[config.mk]
export PLATFORM = ihp-sg13g2
export DESIGN_NAME = mem_arbiter
export DESIGN_NICKNAME = d
export VERILOG_FILES = /design/src/rtl/mem_arb_pkg.sv /design/src/rtl/rr_arb2.sv /design/src/rtl/mem_arbiter.sv
export SDC_FILE = /design/constraint.sdc
export NUM_CORES = 1
export LEC_CHECK = 0
export ABC_AREA = 1
export BUFFER_PORTS_ARGS = -buffer_cell sg13g2_buf_4
export CORE_ASPECT_RATIO = 1.25
export CORE_MARGIN = 22
export CORE_UTILIZATION = 38
export DETAILED_ROUTE_END_ITERATION = 7
export PLACE_DENSITY = 0.94
export SLEW_MARGIN = 20
export SYNTH_ARGS = -nofsm -noshare
export SYNTH_HDL_FRONTEND = slang
export SYNTH_HIERARCHICAL = 1
export SYNTH_SLANG_ARGS = --single-unit
[constraint.sdc]
create_clock -name clk_i -period 2.65 [get_ports clk_i]
set_input_delay 0.53 -clock clk_i [delete_from_list [all_inputs] [get_ports clk_i]]
set_output_delay 0.53 -clock clk_i [all_outputs]
set_load 0.005 [all_outputs]
[src/rtl/mem_arb_pkg.sv]
// Shared types for the instruction/data SRAM arbiter.
// Response owner encoding and word-size helpers.
package mem_arb_pkg;

  localparam int DEF_DATA_WIDTH = 32;
  localparam int BYTES_PER_WORD = DEF_DATA_WIDTH / 8;

  typedef enum logic [1:0] {
    OWN_NONE,
    OWN_INSTR,
    OWN_DATA
  } owner_e;

  function automatic int bytes_per_word(input int dw);
    return dw / 8;
  endfunction

endpackage

[src/rtl/rr_arb2.sv]
// Two-way round-robin arbiter, req[0]=instr, req[1]=data.
// Ports: clk_i, rst_ni, req_i[1:0] in; gnt_o[1:0] out (combinational).
module rr_arb2 (
  input  logic       clk_i,
  input  logic       rst_ni,
  input  logic [1:0] req_i,
  output logic [1:0] gnt_o
);

  // 1 = last grant went to data, so instr wins the next tie
  logic r_last_d;

  assign gnt_o[0] = req_i[0] & (~req_i[1] | r_last_d);
  assign gnt_o[1] = req_i[1] & (~req_i[0] | ~r_last_d);

  always_ff @(posedge clk_i or negedge rst_ni) begin
    if (!rst_ni) begin
      r_last_d <= 1'b1;
    end else if (|gnt_o) begin
      r_last_d <= gnt_o[1];
    end
  end

endmodule

[src/rtl/mem_arbiter.sv]
// Shares one single-port 1-cycle-latency SRAM between fetch and data ports.
// Ports: instr_*/data_* core req/gnt/rvalid ports, mem_* SRAM side, oob_o/clr_oob_i, contention_cnt_o.
module mem_arbiter
  import mem_arb_pkg::*;
#(
  parameter int                    ADDR_WIDTH     = 32,
  parameter int                    DATA_WIDTH     = 32,
  parameter int                    MEM_ADDR_WIDTH = 14,
  parameter logic [ADDR_WIDTH-1:0] BASE_ADDR      = '0,
  parameter int                    CNT_WIDTH      = 16
) (
  input  logic                      clk_i,
  input  logic                      rst_ni,
  input  logic                      instr_req_i,
  output logic                      instr_gnt_o,
  output logic                      instr_rvalid_o,
  input  logic [ADDR_WIDTH-1:0]     instr_addr_i,
  output logic [DATA_WIDTH-1:0]     instr_rdata_o,
  input  logic                      data_req_i,
  output logic                      data_gnt_o,
  output logic                      data_rvalid_o,
  input  logic                      data_we_i,
  input  logic [DATA_WIDTH/8-1:0]   data_be_i,
  input  logic [ADDR_WIDTH-1:0]     data_addr_i,
  input  logic [DATA_WIDTH-1:0]     data_wdata_i,
  output logic [DATA_WIDTH-1:0]     data_rdata_o,
  output logic                      mem_en_o,
  output logic                      mem_we_o,
  output logic [DATA_WIDTH/8-1:0]   mem_be_o,
  output logic [MEM_ADDR_WIDTH-1:0] mem_addr_o,
  output logic [DATA_WIDTH-1:0]     mem_wdata_o,
  input  logic [DATA_WIDTH-1:0]     mem_rdata_i,
  output logic                      oob_o,
  input  logic                      clr_oob_i,
  output logic [CNT_WIDTH-1:0]      contention_cnt_o
);

  localparam int BPW = bytes_per_word(DATA_WIDTH);

  logic [1:0]            w_req;
  logic [1:0]            w_gnt;
  logic                  w_any;
  logic [ADDR_WIDTH-1:0] w_addr;
  logic [ADDR_WIDTH-1:0] w_off;
  logic                  w_inr;
  logic                  w_dsel;
  logic                  w_unused;

  owner_e                r_owner;
  logic                  r_rsp_oob;
  logic                  r_oob;
  logic [CNT_WIDTH-1:0]  r_cnt;
  logic [DATA_WIDTH-1:0] w_rdata;

  assign w_req = {data_req_i, instr_req_i};

  rr_arb2 u_arb (
    .clk_i (clk_i),
    .rst_ni(rst_ni),
    .req_i (w_req),
    .gnt_o (w_gnt)
  );

  assign instr_gnt_o = w_gnt[0];
  assign data_gnt_o  = w_gnt[1];
  assign w_any       = |w_gnt;

  assign w_addr = w_gnt[1] ? data_addr_i : instr_addr_i;
  assign w_off  = w_addr - BASE_ADDR;
  // wrap-around below BASE_ADDR lands in the high bits, so it reads as out of range
  assign w_inr  = (w_off[ADDR_WIDTH-1:MEM_ADDR_WIDTH+2] == '0);
  assign w_dsel = w_gnt[1] & w_inr;
  // byte offset within a word is ignored
  assign w_unused = ^w_off[1:0];

  assign mem_en_o    = w_any & w_inr;
  assign mem_we_o    = w_dsel & data_we_i;
  assign mem_be_o    = w_dsel ? data_be_i : {BPW{1'b0}};
  assign mem_addr_o  = mem_en_o ? w_off[MEM_ADDR_WIDTH+1:2] : '0;
  assign mem_wdata_o = data_wdata_i;

  always_ff @(posedge clk_i or negedge rst_ni) begin
    if (!rst_ni) begin
      r_owner   <= OWN_NONE;
      r_rsp_oob <= 1'b0;
    end else begin
      unique case (1'b1)
        w_gnt[0]: r_owner <= OWN_INSTR;
        w_gnt[1]: r_owner <= OWN_DATA;
        default:  r_owner <= OWN_NONE;
      endcase
      r_rsp_oob <= w_any & ~w_inr;
    end
  end

  always_ff @(posedge clk_i or negedge rst_ni) begin
    if (!rst_ni) begin
      r_oob <= 1'b0;
    end else if (w_any & ~w_inr) begin
      r_oob <= 1'b1;
    end else if (clr_oob_i) begin
      r_oob <= 1'b0;
    end
  end

  always_ff @(posedge clk_i or negedge rst_ni) begin
    if (!rst_ni) begin
      r_cnt <= '0;
    end else if (instr_req_i & data_req_i & ~&r_cnt) begin
      r_cnt <= r_cnt + {{(CNT_WIDTH-1){1'b0}}, 1'b1};
    end
  end

  // rdata is zero when idle or when the access fell outside the SRAM
  assign w_rdata = (r_owner != OWN_NONE && !r_rsp_oob) ? mem_rdata_i : '0;

  assign instr_rvalid_o   = (r_owner == OWN_INSTR);
  assign data_rvalid_o    = (r_owner == OWN_DATA);
  assign instr_rdata_o    = w_rdata;
  assign data_rdata_o     = w_rdata;
  assign oob_o            = r_oob;
  assign contention_cnt_o = r_cnt;

endmodule
==> impl_metrics.ini, run 1 <==
[placement]
portBuffers = 206
place_area_um2 = 5950
post-dp-hpwl_um = 13000
dp_slack_ns = 0.453
place.gp.congestion = 0.631

[power]
p_total_uw = 971
p_int_uw = 754
p_sw_share_pct = 22.3
leakage_nw = 227
combPwrFrac_pct = 34.0
p_per_area_nw_per_um2 = 161
p_sw_uw = 217
ir_worst_vdd_mv = 2.19
power_frac_clock_pct = 14.7
seqPwrFrac_pct = 51.3

[drt]
dr_total_vias = 2355
dr.first_iter.drc_count = 135
wl_metal3_um = 5910
post_drt_wl_per_cell_um = 31.0
wl_metal4_um = 457
finalWirelength_um = 14100
route.detailed.drc = 0
ant_nets = 0
metal2_length_um = 7760
viasPerCell = 5.16
drtPass1Iterations = 4

[layout]
num-fill-cells = 428
multi_input_area_um2 = 1700
layout-drive-gt1-share_pct = 51.3
final_cell_area_um2 = 6040
regArea_um2 = 1030
layout.nets = 593
n_antenna_cell = 0
area_delta_synth_final_pct = 77.8

[setup_path]
reg2regPathDepth = 11
start_kind = register
worst_path_largest_cell_delay_ns = 0.29
criticalPathCategory = reg2reg
worstPathArrival_ns = 2.28
endpoint_kind = register
cp_cell_sequence = nand2_2 -> nor3_2 -> nand4_1 -> nor3_2 -> nand3_1 -> nor3_2 -> nand3_1 -> nand2_2 -> buf_2 -> nand2_2 -> nand2_1
cp.depth = 11
worstPathRequired_ns = 2.72
cp_slowest_cell = nand4_1
path_max_fanout = 8
crit_buf_inv = 1
crit_family = simple AND/OR/NAND/NOR gates

[floorplan]
ios = 275
taps = 0
initial_core_util_pct = 39.4
die_w_um = 129
die_area_um2 = 19200
core-area_um2 = 8620
num_rows = 27
die_height_um = 150

[timing]
timing.clock.skew_ns = 0.00460
whs_ns = 0.302
worst_slack_ns = 0.438
tns_ns = 0
period_needed_ns = 2.21
slew_headroom_pct = 88.3
setup_viol = 0
hold_violations = 0
fmax_ghz = 0.452
fin_crit_sh_pct = 83.5
drv_fanout = 0
grt_setup_unrepaired = no
final_max_slew_viol_count = 0
tightest_slew_ns = 0.294

[grt]
grt_max_degree = 9
grt_pass1_vias = 2362
track_usage_pct = 9.89
grt_pass1_wl_um = 19600
antenna_found_initial = 0
grt_overflow_total = 0

[logic_synthesis]
yosysTopAreaCell = dfrbpq_1
yosysWarnings = 4
synth_top_area_share_pct = 30.3
synth-seq-cells = 21
netlist_area_um2 = 3400
syn-num-nets = 438
synth_cells = 300
synth.yosys.seq_area_share_pct = 30.3
synthDistinctLibCells = 23
synth_area_leaders = dfrbpq_1 30%, buf_1 16%, nand2_1 12%
syn_area_per_cell_um2 = 11.3

[flow_run]
drv_cap = 0

[clocking]
cts_setup_buffers = 0
ctsHoldBuffers = 0
cts_num_sinks = 21
clock_latency_ns = 0.19
cts_resized = 0
tritoncts = done
cts.clk_slew.worst_paths_ns = 0.04
ctsLongestPathBuffers = 2
htreeDepth = 2
cts_made_buffers = 5
cts-root-buf = buf_4

[run_status]
status = finished clean

[min_path]
hold_depth = 2
hold_path_class = reg2reg
## placed cells by master (no fill, tap or decap)
| cell | Yosys | final |
|---|---|---|
| buf_4 | 0 | 211 |
| nand2_1 | 55 | 55 |
| nor2b_1 | 42 | 42 |
| dfrbpq_1 | 21 | 21 |
| inv_1 | 16 | 19 |
| a21oi_1 | 17 | 17 |
| nand3_1 | 16 | 16 |
| buf_1 | 73 | 16 |
| nand2_2 | 15 | 15 |
| nor2_1 | 9 | 9 |
| nor3_1 | 4 | 4 |
| nor4_1 | 4 | 4 |
| xnor2_1 | 4 | 4 |
| nand4_1 | 3 | 3 |
| nand2b_1 | 3 | 3 |
| nor3_2 | 3 | 3 |
| xor2_1 | 3 | 3 |
| o21ai_1 | 3 | 3 |
| or4_1 | 2 | 2 |
| inv_4 | 2 | 2 |
| a21oi_2 | 2 | 2 |
| a21o_1 | 1 | 1 |
| buf_2 | 1 | 1 |
## metrics by stage
step | instances | utilization [%]
6_report | 456 | 70.0
5_1_grt | 456 | 70.0
4_1_cts | 456 | 70.0
3_5_place_dp | 448 | 69.0
3_3_place_gp | 448 | 69.0
2_1_floorplan | 300 | -
## flip-flops by register name, indices dropped and copies added, names as in the netlist
signal / flops
r_rsp_oob: 1
r_owner: 2
u_arb/r_last_d: 1
contention_cnt_o: 16
oob_o: 1
## metal layers
metal / vias up / global-route usage (%) / part of all wire, %
Metal2: 1060 / 25.8 / 55
Metal1: 1210 / - / -
Metal3: 83 / 14.7 / 42
Metal4: 2 / 0.397 / 3.2
Metal5: - / 0 / 0.042
## power by group through the flow
stage,Clock (mW),Sequential (mW),Combinational [mW]
global placement,0,0.503,0.324
finish,0.143,0.498,0.330
CTS,0.144,0.499,0.334
detailed placement,0,0.504,0.333
global route,0.157,0.502,0.355
floorplan,0,0.499,0.127
## path summary, 6_finish.rpt
kind	from	endpoint	slack (ns)
hold reg to reg	oob_o$_DFFE_PN0P_	oob_o$_DFFE_PN0P_	0.30
max in group asynchronous	rst_ni	r_rsp_oob$_DFF_PN0_	1.83
min in group asynchronous	rst_ni	contention_cnt_o[4]$_DFFE_PN0P_	0.55
setup reg to reg	contention_cnt_o[0]$_DFFE_PN0P_	contention_cnt_o[8]$_DFFE_PN0P_	0.44
hold / removal	oob_o$_DFFE_PN0P_	oob_o$_DFFE_PN0P_	0.30
setup / recovery	contention_cnt_o[0]$_DFFE_PN0P_	contention_cnt_o[8]$_DFFE_PN0P_	0.44
## cell type report
class	count	share of cell area, %
sequential	21	17.0
clock buffer	5	1.20
multi-input combinational	186	28.1
timing repair buffer	223	51.6
inverter	18	1.80
clock inverter	3	0.270
## cells in the mapped netlist (all sizes together)
cell / count
a21o: 1
a21oi: 19
buf: 75
dfrbpq: 21
inv: 18
nand2: 70
nand2b: 3
nand3: 16
nand4: 3
nor2: 9
nor2b: 42
nor3: 7
nor4: 4
o21ai: 3
or4: 2
xnor2: 4
xor2: 3
## worst min-delay path, stage by stage, from the launching register on
cell and delay (ns):
dfrbpq_1 0.18, nand2b_1 0.04, nand2b_1 0.04
## cell families (layout without fill, tap and decap cells)
group	after synthesis	count (layout)	share of synthesized area [%]
AO/OA/AOI/OAI	23	23	6.57
XOR/XNOR	7	7	2.99
AND/OR/NAND/NOR	156	156	40.4
buffers and inverters	93	249	19.8
flip-flops	21	21	30.3
(Power assumes the default switching activity.)
==> run 2, diff against run 1 <==
ABC_AREA = 0   (was 1)
CORE_UTILIZATION = 30   (was 38)
PLACE_DENSITY = 0.84   (was 0.94)
clock period = 1.9 ns   (was 2.65 ns; I/O delays follow)
==> impl_metrics.ini, run 2 <==
[run_status]
status = finished clean

[layout]
layout-drive-gt1-share_pct = 54.2
area_delta_synth_final_pct = 89.2
layout.nets = 539
num-fill-cells = 545
final_common_cell = buf_4
largest_reg_flops = 16
final_cell_mix = 212 x buf_4, 41 x and2_1, 23 x nor2_1, 20 x dfrbpq_1, 15 x a22oi_1
n_antenna_cell = 0

[timing]
final_max_slew_viol_count = 0
grt_setup_unrepaired = yes
slew_headroom_pct = 88.2
fin_crit_sh_pct = 92.8
period_needed_ns = 1.76
tightest_slew_ns = 0.296
tns_ns = 0
drv_fanout = 0
setup_viol = 0
fmax_ghz = 0.567
hold_violations = 0
timing.clock.skew_ns = 0.00316
worst_slack_ns = 0.136

[setup_path]
cp_cell_sequence = buf_4 -> nand2b_1 -> and2_1 -> buf_2 -> nor2b_1 -> and4_1 -> a22oi_1 -> buf_2 -> nor2_1 -> buf_4
crit_buf_inv = 4
worst_path_largest_cell_delay_ns = 0.15
path_max_fanout = 7
start_kind = primary input
criticalPathCategory = in2out
endpoint_kind = primary output
crit_family = simple AND/OR/NAND/NOR gates
worstPathArrival_ns = 1.38
worstPathRequired_ns = 1.52
cp_slowest_cell = and4_1

[drt]
route.detailed.drc = 0
dr.first_iter.drc_count = 112
post_drt_wl_per_cell_um = 32.5
drtPass1Iterations = 4
ant_nets = 0
dr_total_vias = 2019
finalWirelength_um = 13100
viasPerCell = 5.02

[power]
ir_worst_vdd_mv = 1.76
leakage_nw = 315
p_per_area_nw_per_um2 = 243

[logic_synthesis]
yosys-top-cells-count = 69 x buf_1, 41 x and2_1, 24 x nor2_1
synth.yosys.seq_area_share_pct = 34.1
synth_area_leaders = dfrbpq_1 34%, buf_1 17%, and2_1 12%
netlist_area_um2 = 3020
synthFlopType = dfrbpq_1
synthDistinctLibCells = 26
synth_cells = 243
syn-num-nets = 381
yosysWarnings = 4
synth_top_area_share_pct = 34.1
synth-seq-cells = 21
yosysMostFrequentCell = buf_1
yosysTopAreaCell = dfrbpq_1
syn_area_per_cell_um2 = 12.4

[flow_run]
drv_cap = 0

[floorplan]
num_rows = 29
die_w_um = 134
taps = 0
die_height_um = 156
core-area_um2 = 9790
ios = 275
initial_core_util_pct = 30.8
die_area_um2 = 20900

[clocking]
ctsLongestPathBuffers = 2
cts_num_sinks = 21
clock_latency_ns = 0.19
htreeDepth = 2
ctsHoldBuffers = 0
cts_made_buffers = 5
cts-root-buf = buf_4
tritoncts = done
cts.clk_slew.worst_paths_ns = 0.04

[grt]
grt_overflow_total = 0
antenna_found_initial = 0
grt_pass1_vias = 2181
track_usage_pct = 8.26
grt_max_degree = 9
grt_pass1_wl_um = 18100

[placement]
place.gp.congestion = 0.625
post-dp-hpwl_um = 11900
dp_slack_ns = 0.0616
portBuffers = 206

[min_path]
hold_path_class = reg2reg
## run 2: cell types whose count changed after synthesis, moves of 4 or more
cell	before	now
nand2_1	55	5
and2_1	0	41
nor2b_1	42	9
a22oi_1	0	15
nand2_2	15	0
nor2_1	9	24
inv_1	16	3
nand3_1	16	5
and4_1	0	7
a21oi_1	17	12
buf_1	73	69
## run 2: area by class of cell
| class | instances | area [µm²] | area share [%] |
|---|---|---|---|
| clock buffers | 5 | 72.6 | 1.27 |
| clock inverters | 3 | 16.3 | 0.286 |
| inverters | 3 | 16.3 | 0.286 |
| multi-input cells | 147 | 1450 | 25.4 |
| flip-flops and latches | 21 | 1030 | 18.1 |
| repair buffers | 223 | 3120 | 54.7 |
## run 2: cell families after synthesis
family	Yosys count	share of synthesized area (%)
mux	3	1.86
flops	21	34.1
xor+xnor	4	1.92
buf+inv	75	18.0
simple gates	109	33.5
compound gates	31	10.6
## run 2: metrics by stage
step	hold slack [ns]	utilization (%)	total power, mW	std cells	area (µm²)
floorplan	0.270	-	0.878	243	3020
global placement	0.283	57.1	1.19	392	5590
detailed placement	0.284	57.2	1.20	393	5600
CTS	0.297	58.1	1.40	401	5680
global route	0.322	58.3	1.46	402	5710
finish	0.292	58.3	1.39	402	5710
## run 2: final timing paths
path                                                 start  cells past startpoint                          endpoint  slack [ns]
setup reg to reg           contention_cnt_o[3]$_DFFE_PN0P_                      4  contention_cnt_o[14]$_DFFE_PN0P_        0.62
setup / recovery                               instr_req_i                     10                     mem_addr_o[9]        0.14
hold reg to reg                 u_arb/r_last_d$_DFFE_PN1P_                      1        u_arb/r_last_d$_DFFE_PN1P_        0.29
hold / removal                  u_arb/r_last_d$_DFFE_PN1P_                      1        u_arb/r_last_d$_DFFE_PN1P_        0.29
min in group asynchronous                           rst_ni                      1   contention_cnt_o[7]$_DFFE_PN0P_        0.39
max in group asynchronous                           rst_ni                      2  contention_cnt_o[12]$_DFFE_PN0P_        1.21
## run 2: timing repair
| action | in CTS | in global routing |
|---|---|---|
| gates resized for setup | 0 | 6 |
| endpoints found under the hold margin | 0 | 0 |
| setup endpoints to repair | 0 | 14 |
| setup buffers | 0 | 1 |
## run 2: report_power, final
part / total [mW] / internal [mW] / switching [mW]
Combinational: 0.459 / 0.301 / 0.158
Clock: 0.198 / 0.102 / 0.0967
Sequential: 0.730 / 0.684 / 0.0465
Total: 1.39 / 1.09 / 0.301
## run 2: per-layer routing
| layer | global-route usage, % | wire (µm) |
|---|---|---|
| Metal2 | 21.7 | 7280 |
| Metal3 | 12.2 | 5610 |
| Metal4 | 0.343 | 167 |
| Metal5 | 0 | 0 |
==> run 3, diff against run 2 <==
==> constraint.sdc (replaced) <==
create_clock -name clk_i -period 1.9 [get_ports clk_i]
set_input_delay 0.19 -clock clk_i [delete_from_list [all_inputs] [get_ports clk_i]]
set_output_delay 0.19 -clock clk_i [all_outputs]
set_load 0.005 [all_outputs]
==> impl_metrics.ini, run 3 (synthesis results as in run 2) <==
[placement]
post-dp-hpwl_um = 11800
place_area_um2 = 5570
dp_slack_ns = 0.257
place.gp.congestion = 0.615
portBuffers = 206

[layout]
layout.nets = 534
final_cell_mix = 211 x buf_4, 41 x and2_1, 24 x nor2_1, 21 x dfrbpq_1, 15 x a22oi_1
largest_reg_flops = 16
final_common_cell = buf_4
n_antenna_cell = 0
final_cell_area_um2 = 5660
area_delta_synth_final_pct = 87.5
num-fill-cells = 544
layout-drive-gt1-share_pct = 53.9

[drt]
metal2_length_um = 6910
viasPerCell = 5.17
wl_metal4_um = 253
drtPass1Iterations = 4
wl_metal3_um = 5730
route.detailed.drc = 0
finalWirelength_um = 12900
ant_nets = 0
dr_total_vias = 2052
post_drt_wl_per_cell_um = 32.5
dr.first_iter.drc_count = 97

[setup_path]
path_max_fanout = 8
worstPathArrival_ns = 1.55
endpoint_kind = primary output
worstPathRequired_ns = 1.71
cp_slowest_cell = dfrbpq_1
crit_family = simple AND/OR/NAND/NOR gates
worst_path_largest_cell_delay_ns = 0.20
crit_buf_inv = 3
criticalPathCategory = reg2out
cp_cell_sequence = nand2b_1 -> and2_1 -> nor4_1 -> and4_1 -> a22oi_1 -> buf_2 -> buf_1 -> nor2_1 -> buf_4
start_kind = register

[grt]
grt_overflow_total = 0
antenna_found_initial = 0
grt_pass1_wl_um = 17700
grt_pass1_vias = 2112
track_usage_pct = 8.08
grt_max_degree = 9

[flow_run]
drv_cap = 0

[timing]
fmax_ghz = 0.575
timing.clock.skew_ns = 0.00292
tightest_slew_ns = 0.332
tns_ns = 0
worst_slack_ns = 0.162
setup_viol = 0
drv_fanout = 0
whs_ns = 0.179
slew_headroom_pct = 86.7
fin_crit_sh_pct = 91.5
grt_setup_unrepaired = no
hold_violations = 0
period_needed_ns = 1.74
final_max_slew_viol_count = 0

[clocking]
ctsHoldBuffers = 0
cts_made_buffers = 5
clock_latency_ns = 0.18
cts-root-buf = buf_4
ctsLongestPathBuffers = 2
htreeDepth = 2
cts.clk_slew.worst_paths_ns = 0.04
tritoncts = done
cts_num_sinks = 21

[min_path]
hold_path_class = in2reg

[power]
ir_worst_vdd_mv = 2.56
p_per_area_nw_per_um2 = 244
leakage_nw = 319

[floorplan]
die_height_um = 156
core-area_um2 = 9790
ios = 275
die_w_um = 134
initial_core_util_pct = 30.8
num_rows = 29
taps = 0
die_area_um2 = 20900

[run_status]
status = finished clean
-- run 3: worst paths after layout --
check / start / to / slack [ns] / depth (start not counted)
max in group asynchronous: rst_ni / contention_cnt_o[9]$_DFFE_PN0P_ / 1.41 / 2
max reg2reg: u_arb/r_last_d$_DFFE_PN1P_ / oob_o$_DFFE_PN0P_ / 0.60 / 7
min reg2reg: contention_cnt_o[10]$_DFFE_PN0P_ / contention_cnt_o[10]$_DFFE_PN0P_ / 0.30 / 1
min in group asynchronous: rst_ni / contention_cnt_o[7]$_DFFE_PN0P_ / 0.20 / 1
min: data_req_i / u_arb/r_last_d$_DFFE_PN1P_ / 0.18 / 2
max: u_arb/r_last_d$_DFFE_PN1P_ / mem_addr_o[11] / 0.16 / 9
-- run 3: cell type report --
class / count / area [µm²] / share of cell area (%)
clock buffers: 5 / 72.6 / 1.28
clock inverters: 3 / 16.3 / 0.289
inverters: 3 / 16.3 / 0.289
multi-input cells: 147 / 1440 / 25.5
flip-flops and latches: 21 / 1030 / 18.2
repair buffers: 218 / 3080 / 54.4
-- run 3: stage by stage --
step | power, mW | utilization [%] | std cells
6_report | 1.38 | 57.8 | 397
5_1_grt | 1.45 | 57.8 | 397
4_1_cts | 1.40 | 57.8 | 397
3_5_place_dp | 1.20 | 56.9 | 389
3_3_place_gp | 1.18 | 56.9 | 389
2_1_floorplan | 0.878 | - | 243
-- run 3: layer usage --
layer	global-route usage (%)	up-vias	part of all wire (%)
Metal5	0	-	0
Metal3	12.3	39	44
Metal4	0.343	0	2.0
Metal1	-	1079	-
Metal2	20.8	934	54
-- run 3: timing repair --
item | CTS | global route
hold endpoints to repair | 0 | 0
setup buffers | 0 | 0
resized for setup | 0 | 1
endpoints found under the setup margin | 0 | 2
-- run 3: report_power, final --
part	switching [mW]	internal (mW)	total, mW
registers	0.0484	0.683	0.731
logic	0.155	0.298	0.453
clock network	0.0953	0.102	0.197
